### src/rtl/lsu_mem_ctrl.sv
// MEM-stage load/store controller: one op at a time over a req/gnt/rvalid data port.
// Loads are lane-extracted and extended; stores are lane-replicated with byte enables.
module lsu_mem_ctrl #(
  parameter int XLEN           = 32,
  parameter int ADDR_W         = 32,
  parameter int TIMEOUT_CYCLES = 255
) (
  input  logic              clk,
  input  logic              rst,
  input  logic              req_valid,
  output logic              req_ready,
  input  logic [ADDR_W-1:0] req_addr,
  input  logic [XLEN-1:0]   req_wdata,
  input  logic [3:0]        req_lsuop,
  input  logic [4:0]        req_rd,
  input  logic              req_rf_en,
  output logic              rsp_valid,
  output logic [XLEN-1:0]   rsp_rdata,
  output logic [4:0]        rsp_rd,
  output logic              rsp_rf_en,
  output logic              rsp_fault,
  output logic [1:0]        rsp_cause,
  output logic              stall,
  output logic              dmem_req,
  output logic              dmem_we,
  output logic [ADDR_W-1:0] dmem_addr,
  output logic [XLEN/8-1:0] dmem_be,
  output logic [XLEN-1:0]   dmem_wdata,
  input  logic              dmem_gnt,
  input  logic              dmem_rvalid,
  input  logic [XLEN-1:0]   dmem_rdata,
  output logic [1:0]        dbg_state
);
  localparam int BE_W  = XLEN / 8;
  localparam int OFF_W = (XLEN == 64) ? 3 : 2;
  localparam int CNT_W = 16;
  localparam logic [CNT_W-1:0] TMO_LIMIT = CNT_W'(TIMEOUT_CYCLES);

  typedef enum logic [1:0] {S_IDLE, S_REQ, S_WAIT, S_RESP} state_t;
  state_t state, state_nxt;

  logic [ADDR_W-1:0] op_addr;
  logic [XLEN-1:0]   op_wdata;
  logic              op_store, op_unsigned, op_rf_en;
  logic [1:0]        op_size;
  logic [4:0]        op_rd;
  logic [CNT_W-1:0]  tmo_cnt;

  logic [OFF_W-1:0]  req_off, size_mask, op_off;
  logic              req_bad, accept, tmo_hit, done_ok, done_tmo;
  logic [7:0]        lane_mask;
  logic [BE_W-1:0]   st_be;
  logic [XLEN-1:0]   st_wdata, ld_shift, ld_keep, ld_data;
  logic              ld_msb;

  // Handshake: an op transfers on a cycle with req_valid && req_ready; req_ready is high only in IDLE.
  assign accept    = req_valid && (state == S_IDLE);
  assign op_off    = op_addr[OFF_W-1:0];
  assign tmo_hit   = (tmo_cnt == TMO_LIMIT);
  assign done_ok   = (state == S_WAIT) && dmem_rvalid;
  assign done_tmo  = tmo_hit && (((state == S_REQ) && !dmem_gnt) ||
                                 ((state == S_WAIT) && !dmem_rvalid));
  assign dbg_state = state;

  always_comb begin
    req_off   = req_addr[OFF_W-1:0];
    size_mask = OFF_W'((4'd1 << req_lsuop[1:0]) - 4'd1);
    req_bad   = ((req_off & size_mask) != '0) || ((XLEN == 32) && (req_lsuop[1:0] == 2'd3));
  end

  always_comb begin
    state_nxt = state;
    case (state)
      S_IDLE: if (accept) state_nxt = req_bad ? S_RESP : S_REQ;
      S_REQ: begin
        if (dmem_gnt) state_nxt = S_WAIT;
        else if (tmo_hit) state_nxt = S_RESP;
      end
      S_WAIT: if (dmem_rvalid || tmo_hit) state_nxt = S_RESP;
      S_RESP: state_nxt = S_IDLE;
      default: state_nxt = S_IDLE;
    endcase
  end

  // Store lanes: low bytes of the data replicated, enables shifted to the byte offset.
  always_comb begin
    case (op_size)
      2'd0:    lane_mask = 8'h01;
      2'd1:    lane_mask = 8'h03;
      2'd2:    lane_mask = 8'h0F;
      default: lane_mask = 8'hFF;
    endcase
    st_be = BE_W'(lane_mask) << op_off;
    case (op_size)
      2'd0:    st_wdata = {BE_W{op_wdata[7:0]}};
      2'd1:    st_wdata = {(XLEN/16){op_wdata[15:0]}};
      2'd2:    st_wdata = {(XLEN/32){op_wdata[31:0]}};
      default: st_wdata = op_wdata;
    endcase
  end

  always_comb begin
    ld_shift = dmem_rdata >> {op_off, 3'b000};
    case (op_size)
      2'd0: begin ld_keep = XLEN'(8'hFF);        ld_msb = ld_shift[7];  end
      2'd1: begin ld_keep = XLEN'(16'hFFFF);     ld_msb = ld_shift[15]; end
      2'd2: begin ld_keep = XLEN'(32'hFFFF_FFFF); ld_msb = ld_shift[31]; end
      default: begin ld_keep = '1;               ld_msb = 1'b0;         end
    endcase
    ld_data = (ld_shift & ld_keep) | ((ld_msb && !op_unsigned) ? ~ld_keep : '0);
  end

  always_comb begin
    req_ready  = (state == S_IDLE);
    stall      = (state != S_IDLE);
    rsp_valid  = (state == S_RESP);
    dmem_req   = (state == S_REQ);
    dmem_we    = 1'b0;
    dmem_addr  = '0;
    dmem_be    = '0;
    dmem_wdata = '0;
    if (state == S_REQ) begin
      dmem_we    = op_store;
      dmem_addr  = {op_addr[ADDR_W-1:OFF_W], {OFF_W{1'b0}}};
      dmem_be    = op_store ? st_be : '1;
      dmem_wdata = op_store ? st_wdata : '0;
    end
  end

  always_ff @(posedge clk or posedge rst) begin
    if (rst) state <= S_IDLE;
    else     state <= state_nxt;
  end

  always_ff @(posedge clk or posedge rst) begin
    if (rst) begin
      op_addr     <= '0;
      op_wdata    <= '0;
      op_store    <= 1'b0;
      op_unsigned <= 1'b0;
      op_size     <= 2'd0;
      op_rd       <= 5'd0;
      op_rf_en    <= 1'b0;
      tmo_cnt     <= '0;
      rsp_rdata   <= '0;
      rsp_rd      <= 5'd0;
      rsp_rf_en   <= 1'b0;
      rsp_fault   <= 1'b0;
      rsp_cause   <= 2'd0;
    end else begin
      if ((state == S_REQ) || (state == S_WAIT)) tmo_cnt <= tmo_cnt + CNT_W'(1);
      if (accept) begin
        op_addr     <= req_addr;
        op_wdata    <= req_wdata;
        op_store    <= req_lsuop[3];
        op_unsigned <= req_lsuop[2];
        op_size     <= req_lsuop[1:0];
        op_rd       <= req_rd;
        op_rf_en    <= req_rf_en;
        tmo_cnt     <= '0;
        if (req_bad) begin
          rsp_rdata <= '0;
          rsp_rd    <= req_rd;
          rsp_rf_en <= 1'b0;
          rsp_fault <= 1'b1;
          rsp_cause <= req_lsuop[3] ? 2'd2 : 2'd1;
        end
      end
      if (done_ok) begin
        rsp_rdata <= op_store ? '0 : ld_data;
        rsp_rd    <= op_rd;
        rsp_rf_en <= op_rf_en;
        rsp_fault <= 1'b0;
        rsp_cause <= 2'd0;
      end else if (done_tmo) begin
        rsp_rdata <= '0;
        rsp_rd    <= op_rd;
        rsp_rf_en <= 1'b0;
        rsp_fault <= 1'b1;
        rsp_cause <= 2'd3;
      end
    end
  end
endmodule

### config.mk
export PLATFORM = asap7
export DESIGN_NAME = lsu_mem_ctrl
export DESIGN_NICKNAME = d
export VERILOG_FILES = /design/src/rtl/lsu_mem_ctrl.sv
export SDC_FILE = /design/constraint.sdc
export NUM_CORES = 1
export LEC_CHECK = 0
export ABC_AREA = 1
export BUFFER_PORTS_ARGS = -buffer_cell BUFx2_ASAP7_75t_R
export CORE_ASPECT_RATIO = 0.7
export CORE_UTILIZATION = 42
export CORNER = WC
export DETAILED_ROUTE_END_ITERATION = 16
export PLACE_DENSITY_LB_ADDON = 0.05
export SLEW_MARGIN = 20
export SYNTH_ARGS = -nofsm -noshare
export SYNTH_HDL_FRONTEND = slang
export SYNTH_SLANG_ARGS = --single-unit
### constraint.sdc
# times in ps, capacitances in fF
create_clock -name clk -period 1160 [get_ports clk]
set_input_delay 116 -clock clk [delete_from_list [all_inputs] [get_ports clk]]
set_output_delay 116 -clock clk [all_outputs]
set_load 10 [all_outputs]
Yosys cells after proc, flatten, opt, wreduce, memory -nomap -nowiden
Index checks and enable logic that the tools add are counted.
{"block": "word_totals", "wordCells": 96, "input_bits": 111, "ff_bits": 133}
{"block": "classes", "n_eq_ne": 10, "n_reduce_logical": 22, "n_bitwise": 4, "n_shift": 3, "n_addsub": 2, "muxes": 41}
{"op": "2-to-1 mux 32 bit", "count": 9}
{"op": "one-hot mux 32 bit (2 select lines)", "count": 2}
{"op": "bitwise AND 32 bit", "count": 1}
{"op": "2-to-1 mux 16 bit", "count": 2}
{"op": "inverter 32 bit", "count": 1}
{"op": "bitwise OR 32 bit", "count": 1}
{"op": "right shift 32 x 5 -> 32 bit", "count": 1}
{"op": "2-to-1 mux 2 bit", "count": 10}
{"op": "2-to-1 mux 5 bit", "count": 4}
{"op": "adder 16 x 1 -> 16 bit (second input constant)", "count": 1}
{"op": "equality test 16 x 8 -> 1 bit (second input constant)", "count": 1}
{"op": "one-hot mux 4 bit (3 select lines)", "count": 1}
{"op": "2-to-1 mux 1 bit", "count": 9}
{"op": "equality test 2 bit (second input constant)", "count": 4}
{"op": "2-to-1 mux 4 bit", "count": 2}
{"op": "one-hot mux 2 bit (4 select lines)", "count": 1}
{"op": "logical AND 1 bit", "count": 6}
{"op": "nonzero test 2 bit", "count": 3}
{"op": "nonzero test 3 bit", "count": 2}
{"op": "equality test 2 x 1 -> 1 bit (second input constant)", "count": 2}
{"op": "logical NOT 2 bit", "count": 2}
{"op": "logical OR 1 bit", "count": 4}
{"op": "!= test 2 x 1 -> 1 bit (second input constant)", "count": 2}
{"op": "<< shifter 4 x 2 -> 4 bit", "count": 1}
{"op": "other kinds (8)", "count": 10}

Logic depth before layout (Yosys ltp)
Gate-level depths: netlist of run 1.
{"block": "depth", "depth_word": 9, "ltp_mapped": 10, "ltp_nobuf": 9}

Least setup slack after synthesis of run 1
OpenSTA, ideal clock, no wires.
{"block": "synth_path", "path_kind": "register to output", "from": "reg state[0], in the netlist dbg_state[0]", "to": "out dmem_wdata[10]", "n_path_buf": 2, "stages_incl_launch_ff": 7, "required_time_ps": 1044.0, "t_arrival_ps": 448.8, "setup_slack_ps": 595.2, "path_cell_list": "DFFASRHQNx1 INVx4 NAND2x2 NOR2x1 BUFx2 BUFx2 OA21x2"}
{"block": "synth_via", "elab_chain_cells": 2}
{"element": "from (decl)", "line_no": "40", "text": "state_t state, state_nxt;"}
{"element": "from (signal assigned)", "line_no": "132", "text": "else state <= state_nxt;"}
{"element": "equality test 2 x 1 -> 1 bit", "line_no": "122", "text": "if (state == S_REQ) begin"}
{"element": "2-to-1 mux 32 bit", "line_no": "122"}
{"element": "to (decl)", "line_no": "28", "text": "output logic [XLEN-1:0] dmem_wdata,"}
Every way passes these cells.

Final worst setup path of run 1
{"block": "layout_path", "from": "reg state[1], in the netlist dbg_state[1]", "to": "out dmem_wdata[30]"}
The elaborated chain is that of the path after synthesis.

==> reports/qor.yml, run 1 <==
status: "finished, final reports clean"
track_usage_pct: 9.387
period_needed_ps: 782.7
required_ps: 1044
ys_types: 34
avgViaCountPerCell: 6.590
seqCellArea_um2: 50.42
synth-seq-cells: 133
cts.clk_slew.worst_paths_ps: 25
fin_crit_sh_pct: 67.48
clock_latency_ps: 125
die_y_um: 16.13
placed_cell_area_um2: 140.5
start_util_pct: 42.34
maxCapViolations: 0
hold_buffers: 0
stdcell_area_um2: 146.6
layout-drive-gt1-share_pct: 30.27
die_area_um2: 357.7
grt_pass1_vias: 8005
drt_iter0_drc: 170
worst_path_dominant_cell_family: "buffers and inverters"
critPathSlowestCell: "DFFASRHQNx1"
startpoint_type: "flop"
cpPeakStageDelay_ps: 137
max-clock-path-buffers: 2
drtPass1Iterations: 4
timing.hold.ws_ps: 19.27
min_path_type: "in -> reg"
avgSynthCellArea_um2: 0.1370
wirelength_mm: 2.784
p_leak_nw: 1527
irDropWorstVdd_mv: 1.665
syn-instance-count: 874
setup_viol: 0
ys_seq_area_share_pct: 42.10
dpl_worst_slack_ps: 487.9
die_w_um: 22.18
cp-end-kind: "primary output"
dpl.hpwl_mm: 2.085
cts.sinks: 133
fill_cells: 1649
cp_max_fo: 29
stdcell_count: 1323
wl_m4_um: 277
setup-tns-final_ps: 0
rsz0062_at_grt: "no"
path_common_cell: "BUFx2"
p_per_area_mw_per_mm2: 5309
routedWlPerCell_um: 2.104
slew_headroom_pct: 21.70
worstMarginPinSlew_ps: 250.6
multi_input_area_um2: 58.90
ant_nets: 0
yosysTopAreaCell: "DFFASRHQNx1"
vias: 8718
hold_viol: 0
nets: 1317
n_antenna_cell: 0
path_cells: "NAND2x2, NOR2x1, BUFx2, INVx1, AOI21x1, BUFx2"
grt_pass1_wl_mm: 4.248
cts_tree: "built"
cts_resized: 0
wl_m3_mm: 1.170
worst_slack_ps: 377.3
drc: 0
io_buffers: 224
total_power_mw: 0.7782
critPathArrivalTime_ps: 667
gp_congestion: 0.5554
syn-cell-area_um2: 119.7
grt_max_degree: 79
slew_viol_final: 0
dpl.cell_count: 1287
ys_warn_count: 1
crit_buf_inv: 3
skew_ps: 7.633
cts_setup_buffers: 0
root_buffer: "BUFx4"
worstSetupPathType: "reg -> out"
numCtsBuffers: 17
maxClockFrequency_ghz: 1.278
fin_util_pct: 51.84
num_rows: 52
syn_to_final_growth_pct: 22.41
ioPinCount: 227
cts.htree.levels: 4
synth_area_leaders: "DFFASRHQNx1, NOR2x1, AO21x1, OAI21x1, AOI21x1"
grt.overflow.total: 0
yosysTopAreaCellShare_pct: 42.10
wl_m2_mm: 1.198
core_area_um2: 282.8
[Yosys cell counts]
cell and n:
AOI22x1 1, NAND3x1 19, NAND2x2 5, BUFx12f 3
NAND3x2 10, AND4x1 1, AOI21x1 48, OA21x2 33
OA211x2 1, AOI211x1 4, BUFx6f 5, BUFx4f 2
AND3x1 27, INVx4 3, AO21x1 107, INVx1 94
BUFx2 42, AO32x1 5, NOR2x2 5, BUFx3 9
OR2x2 2, OAI21x1 52, AND2x2 30, INVx2 5
AO22x1 8, DFFASRHQNx1 133, OAI22x1 3, TIEHIx1 1
NOR3x1 1, OR3x1 9, TIELOx1 1, NOR2x1 175
NAND2x1 29, INVx3 1
[sequential cells by signal, summed over array words and instances (netlist names)]
name / cells
dbg_state: 2
op_addr: 32
op_rd: 5
op_rf_en: 1
op_size: 2
op_store: 1
op_unsigned: 1
op_wdata: 32
rsp_cause: 2
rsp_fault: 1
rsp_rd: 5
rsp_rdata: 32
rsp_rf_en: 1
tmo_cnt: 16
[kinds of logic (layout without fill, tap and decap cells)]
group / after synthesis / after routing / share of synthesized area [%]
DFF: 133 / 133 / 42.10
other: 2 / 135 / 0.07305
AOI/OAI and AO/OA: 262 / 262 / 22.90
and+or+nand+nor: 313 / 313 / 26.29
buffers and inverters: 164 / 376 / 8.633
[worst reg2reg max path: stages (launching register included)]
cell and delay (ps):
DFFASRHQNx1 137, NAND2x2 52, NOR2x2 84, NAND2x2 147, BUFx2 163, NAND3x2 39, OAI21x1 18
[area by class of cell]
type | count | area share, %
tie | 135 | 4.028
clock inverter | 10 | 0.5968
sequential | 133 | 34.39
inverter | 103 | 3.262
tap | 104 | 2.069
timing repair buffer | 241 | 12.69
multi-input combinational | 575 | 40.18
clock buffer | 22 | 2.775
[routing by layer]
layer | part of all wire (%) | track usage [%] | vias up
M1 | - | - | 3343
M2 | 43 | 24.01 | 4757
M3 | 42 | 15.96 | 475
M4 | 9.9 | 3.465 | 143
M5 | 4.9 | 3.271 | 0
M6 | 0 | 0 | 0
M7 | 0 | 0 | -
[path summary, 6_finish.rpt]
kind,start,cells past startpoint,end,slack (ps)
worst max register to register,dbg_state[1],6,rsp_rdata[12],482
max in group asynchronous,rst,3,op_wdata[7],923
worst min register to register,rsp_rdata[3],1,rsp_rdata[3],81
min in group asynchronous,rst,2,op_store,26
worst min-delay path,req_wdata[20],2,op_wdata[20],19
worst max-delay path,dbg_state[1],6,dmem_wdata[30],377
[power breakdown]
| group | internal, mW | leakage [nW] | switching (mW) | total [mW] |
|---|---|---|---|---|
| combinational | 0.156 | 1140 | 0.314 | 0.472 |
| sequential | 0.167 | 292 | 0.0347 | 0.202 |
| clock | 0.0596 | 96.4 | 0.0452 | 0.105 |
| total | 0.382 | 1530 | 0.394 | 0.778 |
[layout by cell type, fill, tap and decap left out, types with 3 or more instances in the layout]
cell,synthesis,layout
AO32x1,5,5
TIEHIx1,1,133
INVx4,3,6
DFFASRHQNx1,133,133
INVx3,1,6
AO22x1,8,8
BUFx5,0,3
AOI211x1,4,4
OAI22x1,3,3
AO21x1,107,107
INVx2,5,5
OR3x1,9,9
OA21x2,33,33
NOR2x1,175,175
OAI21x1,52,52
NAND2x1,29,29
BUFx10,0,17
NOR2x2,5,5
AND3x1,27,27
NAND3x1,19,19
AOI21x1,48,48
NAND2x2,5,5
BUFx2,42,234
INVx1,94,93
AND2x2,30,30
NAND3x2,10,10
Power figures use the tool's default switching activity.
==> run 2: changes to the inputs <==
==> constraint.sdc (replaced) <==
# times in ps, capacitances in fF
create_clock -name clk -period 820 [get_ports clk]
set_input_delay 82 -clock clk [delete_from_list [all_inputs] [get_ports clk]]
set_output_delay 82 -clock clk [all_outputs]
set_load 10 [all_outputs]
==> reports/qor.yml, run 2 (synthesized netlist as in run 1, its figures left out) <==
status: "finished, final reports clean"
track_usage_pct: 9.638
timing.hold.ws_ps: 12.23
cts_tree: "built"
cts.sinks: 133
critPathSlowestCell: "DFFASRHQNx1"
dpl_worst_slack_ps: 225.7
drtPass1Iterations: 4
grt_pass1_vias: 8302
numCtsBuffers: 17
io_buffers: 224
path_cells: "NAND2x2, NOR2x1, BUFx2, INVx1, AOI21x1, BUFx2"
reg_top3: "op_addr (32), op_wdata (32), rsp_rdata (32)"
slew_viol_final: 0
root_buffer: "BUFx4"
die_y_um: 16.13
switching_power_mw: 0.5562
max-clock-path-buffers: 2
cp-end-kind: "primary output"
worst_slack_ps: 95.90
rsz0062_at_grt: "no"
total_power_mw: 1.125
final_common_cell: "BUFx2"
combPwrFrac_pct: 59.5
cts.clk_slew.worst_paths_ps: 23
min_path_type: "in -> reg"
grt.overflow.total: 0
start_util_pct: 42.34
p_per_area_mw_per_mm2: 7322
cts.htree.levels: 4
stdcell_count: 1402
dpl.cell_count: 1287
clock_latency_ps: 124
vias: 9172
p_leak_nw: 1625
dpl.hpwl_mm: 2.085
period_needed_ps: 724.1
gp_congestion: 0.5566
skew_ps: 7.769
drc: 0
p_int_mw: 0.5667
switching_share_pct: 49.46
routedWlPerCell_um: 2.039
hold_viol: 0
ant_nets: 0
maxClockFrequency_ghz: 1.381
placed_cell_area_um2: 140.6
num_rows: 52
die_w_um: 22.18
worstMarginPinSlew_ps: 236.8
drt_iter0_drc: 189
maxCapViolations: 0
core_area_um2: 282.8
startpoint_type: "flop"
layout-drive-gt1-share_pct: 34.51
worstSetupPathType: "reg -> out"
setup-tns-final_ps: 0
irDropWorstVdd_mv: 2.362
cp_max_fo: 29
cts_resized: 0
grt_max_degree: 102
crit_buf_inv: 3
nets: 1396
fin_crit_sh_pct: 88.31
stdcell_area_um2: 153.6
clockPowerShare_pct: 14.7
wirelength_mm: 2.858
required_ps: 738
worst_path_dominant_cell_family: "buffers and inverters"
fin_util_pct: 54.31
ioPinCount: 227
setup_viol: 0
path_common_cell: "BUFx2"
cpPeakStageDelay_ps: 138
slew_headroom_pct: 25.99
avgViaCountPerCell: 6.542
final_cell_mix: "BUFx2, NOR2x1, DFFASRHQNx1, TIEHIx1, AO21x1"
pwr-share-seq_pct: 25.8
critPathArrivalTime_ps: 642
n_antenna_cell: 0
die_area_um2: 357.7
grt_pass1_wl_mm: 4.392
syn_to_final_growth_pct: 28.26
[run 2: changes by cell type in the layout (fill, tap and decap cells not counted), sizes merged]
cell	previous run	this run
INV	113	107
BUF	263	348
[run 2: final timing paths]
kind	from	cells past startpoint	endpoint	slack, ps
setup / recovery	dbg_state[1]	6	dmem_wdata[30]	96
hold / removal	req_wdata[9]	3	op_wdata[9]	12
setup reg to reg	dbg_state[1]	9	rsp_rd[4]	195
hold reg to reg	rsp_rdata[0]	1	rsp_rdata[0]	82
max in group asynchronous	rst	6	tmo_cnt[15]	587
min in group asynchronous	rst	4	rsp_rdata[5]	26
[run 2: final cells by class]
class	instances	area [µm²]
clock buffers	28	5.307
clock inverters	4	0.3208
fillers	1627	129.2
inverters	103	4.782
multi-input cells	575	58.90
flip-flops and latches	133	50.42
well taps	104	3.033
tie cells	135	5.905
repair buffers	320	24.92
[run 2: power groups by stage]
stage / clock, mW / combinational [mW] / sequential, mW
floorplan: 0 / 0.581 / 0.284
global placement: 0 / 0.658 / 0.292
detailed placement: 0 / 0.659 / 0.292
CTS: 0.168 / 0.665 / 0.290
global route: 0.173 / 0.698 / 0.295
finish: 0.166 / 0.669 / 0.290
[run 2: timing repair]
action | CTS | global route
hold buffers | 75 | 2
endpoints found under the hold margin | 75 | 13
setup buffers | 0 | 0
setup endpoints to repair | 0 | 0
[run 2: worst register-to-register path, stage by stage (launching register included)]
cell and delay [ps]:
DFFASRHQNx1 134, NAND2x2 36, NOR2x2 96, BUFx6f 80, BUFx24 68, BUFx16f 62
AND3x1 52, AO21x1 29, NOR2x1 19, NOR2x1 22
[run 2: layer usage]
metal | vias to the layer above | routed length, µm | global-route usage [%]
M1 | 3501 | - | -
M2 | 5035 | 1222 | 24.80
M3 | 497 | 1245 | 16.48
M4 | 139 | 278 | 3.662
M5 | 0 | 111 | 2.930
M6 | 0 | 0 | 0
M7 | - | 0 | 0
==> run 3: changes to the inputs <==
--- a/config.mk
+++ b/config.mk
@@ -12,6 +12,7 @@
 export CORNER = WC
 export DETAILED_ROUTE_END_ITERATION = 16
 export PLACE_DENSITY_LB_ADDON = 0.05
+export SETUP_SLACK_MARGIN = 30.0
 export SLEW_MARGIN = 20
 export SYNTH_ARGS = -nofsm -noshare
 export SYNTH_HDL_FRONTEND = slang
==> constraint.sdc (replaced) <==
# times in ps, capacitances in fF
create_clock -name clk -period 890 [get_ports clk]
set_input_delay 89 -clock clk [delete_from_list [all_inputs] [get_ports clk]]
set_output_delay 89 -clock clk [all_outputs]
set_load 10 [all_outputs]
==> reports/qor.yml, run 3 (synthesized netlist as in run 1, its figures left out) <==
drt_iter0_drc: 212
wl_m2_mm: 1.216
placed_cell_area_um2: 140.5
root_buffer: "BUFx4"
total_power_mw: 1.020
wl_m3_mm: 1.221
grt_max_degree: 86
cp_max_fo: 29
dpl.hpwl_mm: 2.069
max-clock-path-buffers: 2
gp_congestion: 0.5558
routedWlPerCell_um: 2.036
min_path_type: "in -> reg"
layout-drive-gt1-share_pct: 34.06
clock_latency_ps: 127
skew_ps: 9.620
cts.sinks: 133
switching_share_pct: 49.69
grt_pass1_vias: 8356
rsz0062_at_grt: "no"
worstSetupPathType: "reg -> out"
irDropWorstVdd_mv: 2.026
maxCapViolations: 0
syn_to_final_growth_pct: 27.15
core_area_um2: 282.8
critPathArrivalTime_ps: 630
vias: 9095
top_layer: "M5"
start_util_pct: 42.34
n_antenna_cell: 0
ioPinCount: 227
cts_tree: "built"
clockPowerShare_pct: 13.9
startpoint_type: "flop"
die_w_um: 22.18
required_ps: 801
reg_top3: "op_addr (32), op_wdata (32), rsp_rdata (32)"
ant_nets: 0
final_common_cell: "BUFx2"
worstMarginPinSlew_ps: 238.6
numCtsBuffers: 17
die_y_um: 16.13
grt.overflow.total: 0
maxClockFrequency_ghz: 1.391
cts.clk_slew.worst_paths_ps: 22
die_area_um2: 357.7
timing.hold.ws_ps: 8.963
nets: 1390
switching_power_mw: 0.5066
cp-end-kind: "primary output"
num_rows: 52
io_buffers: 224
combPwrFrac_pct: 59.9
setup-tns-final_ps: 0
drc: 0
setup_viol: 0
p_int_mw: 0.5114
slew_headroom_pct: 25.44
final_cell_mix: "BUFx2, NOR2x1, DFFASRHQNx1, TIEHIx1, AO21x1"
cts.htree.levels: 4
pwr-share-seq_pct: 26.2
hold_viol: 0
track_usage_pct: 9.688
fin_crit_sh_pct: 80.78
p_leak_nw: 1598
wirelength_mm: 2.836
drtPass1Iterations: 3
cts_setup_buffers: 0
grt_pass1_wl_mm: 4.382
p_per_area_mw_per_mm2: 6697
status: "finished, final reports clean"
slew_viol_final: 0
wl_m4_um: 272
stdcell_area_um2: 152.3
cts_resized: 0
hold_buffers: 72
avgViaCountPerCell: 6.529
fill_cells: 1610
period_needed_ps: 718.9
[run 3: worst paths after layout]
path | slack [ps] | start | cells after the start | endpoint
hold reg to reg | 83 | rsp_rdata[2] | 1 | rsp_rdata[2]
max in group asynchronous | 640 | rst | 6 | op_rd[1]
setup / recovery | 171 | dbg_state[0] | 7 | dmem_wdata[28]
min in group asynchronous | 29 | rst | 4 | op_addr[4]
hold / removal | 9 | dmem_gnt | 3 | dbg_state[0]
setup reg to reg | 273 | op_size[1] | 6 | rsp_rdata[21]
[run 3: routing by layer]
| metal | global-route usage, % | vias to the layer above |
|---|---|---|
| M4 | 3.465 | 137 |
| M7 | 0 | - |
| M6 | 0 | 0 |
| M5 | 3.135 | 0 |
| M1 | - | 3488 |
| M2 | 24.88 | 4959 |
| M3 | 16.66 | 511 |
[run 3: cell type report]
type	instances	area [µm²]	area share, %
Multi-Input combinational cell	575	58.90	38.69
Sequential cell	133	50.42	33.11
Timing Repair Buffer	314	24.13	15.85
Tie cell	135	5.905	3.878
Clock buffer	28	5.001	3.284
Inverter	103	4.782	3.141
Tap cell	104	3.033	1.992
Clock inverter	1	0.08748	0.05745
[run 3: through the flow]
step / utilization, % / setup slack [ps] / cells
finish: 53.84 / 171.1 / 1393
global route: 53.84 / 143.4 / 1393
CTS: 53.34 / 168.6 / 1387
detailed placement: 49.68 / 285.0 / 1286
global placement: 49.68 / 299.4 / 1286
floorplan: - / 168.3 / 1007
[run 3: power groups by stage]
stage | Clock (mW) | Combinational (mW) | Sequential [mW]
after global placement | 0 | 0.605 | 0.270
final | 0.142 | 0.611 | 0.267
after CTS | 0.144 | 0.611 | 0.268
after detailed placement | 0 | 0.606 | 0.270
after floorplan | 0 | 0.535 | 0.262
after global routing | 0.148 | 0.639 | 0.271
[run 3: critical path: stages (launching register included)]
cell	delay, ps
DFFASRHQNx1	133
INVx4	32
NAND2x2	31
NOR2x1	22
BUFx2	85
INVx1	84
AOI21x1	41
BUFx2	69
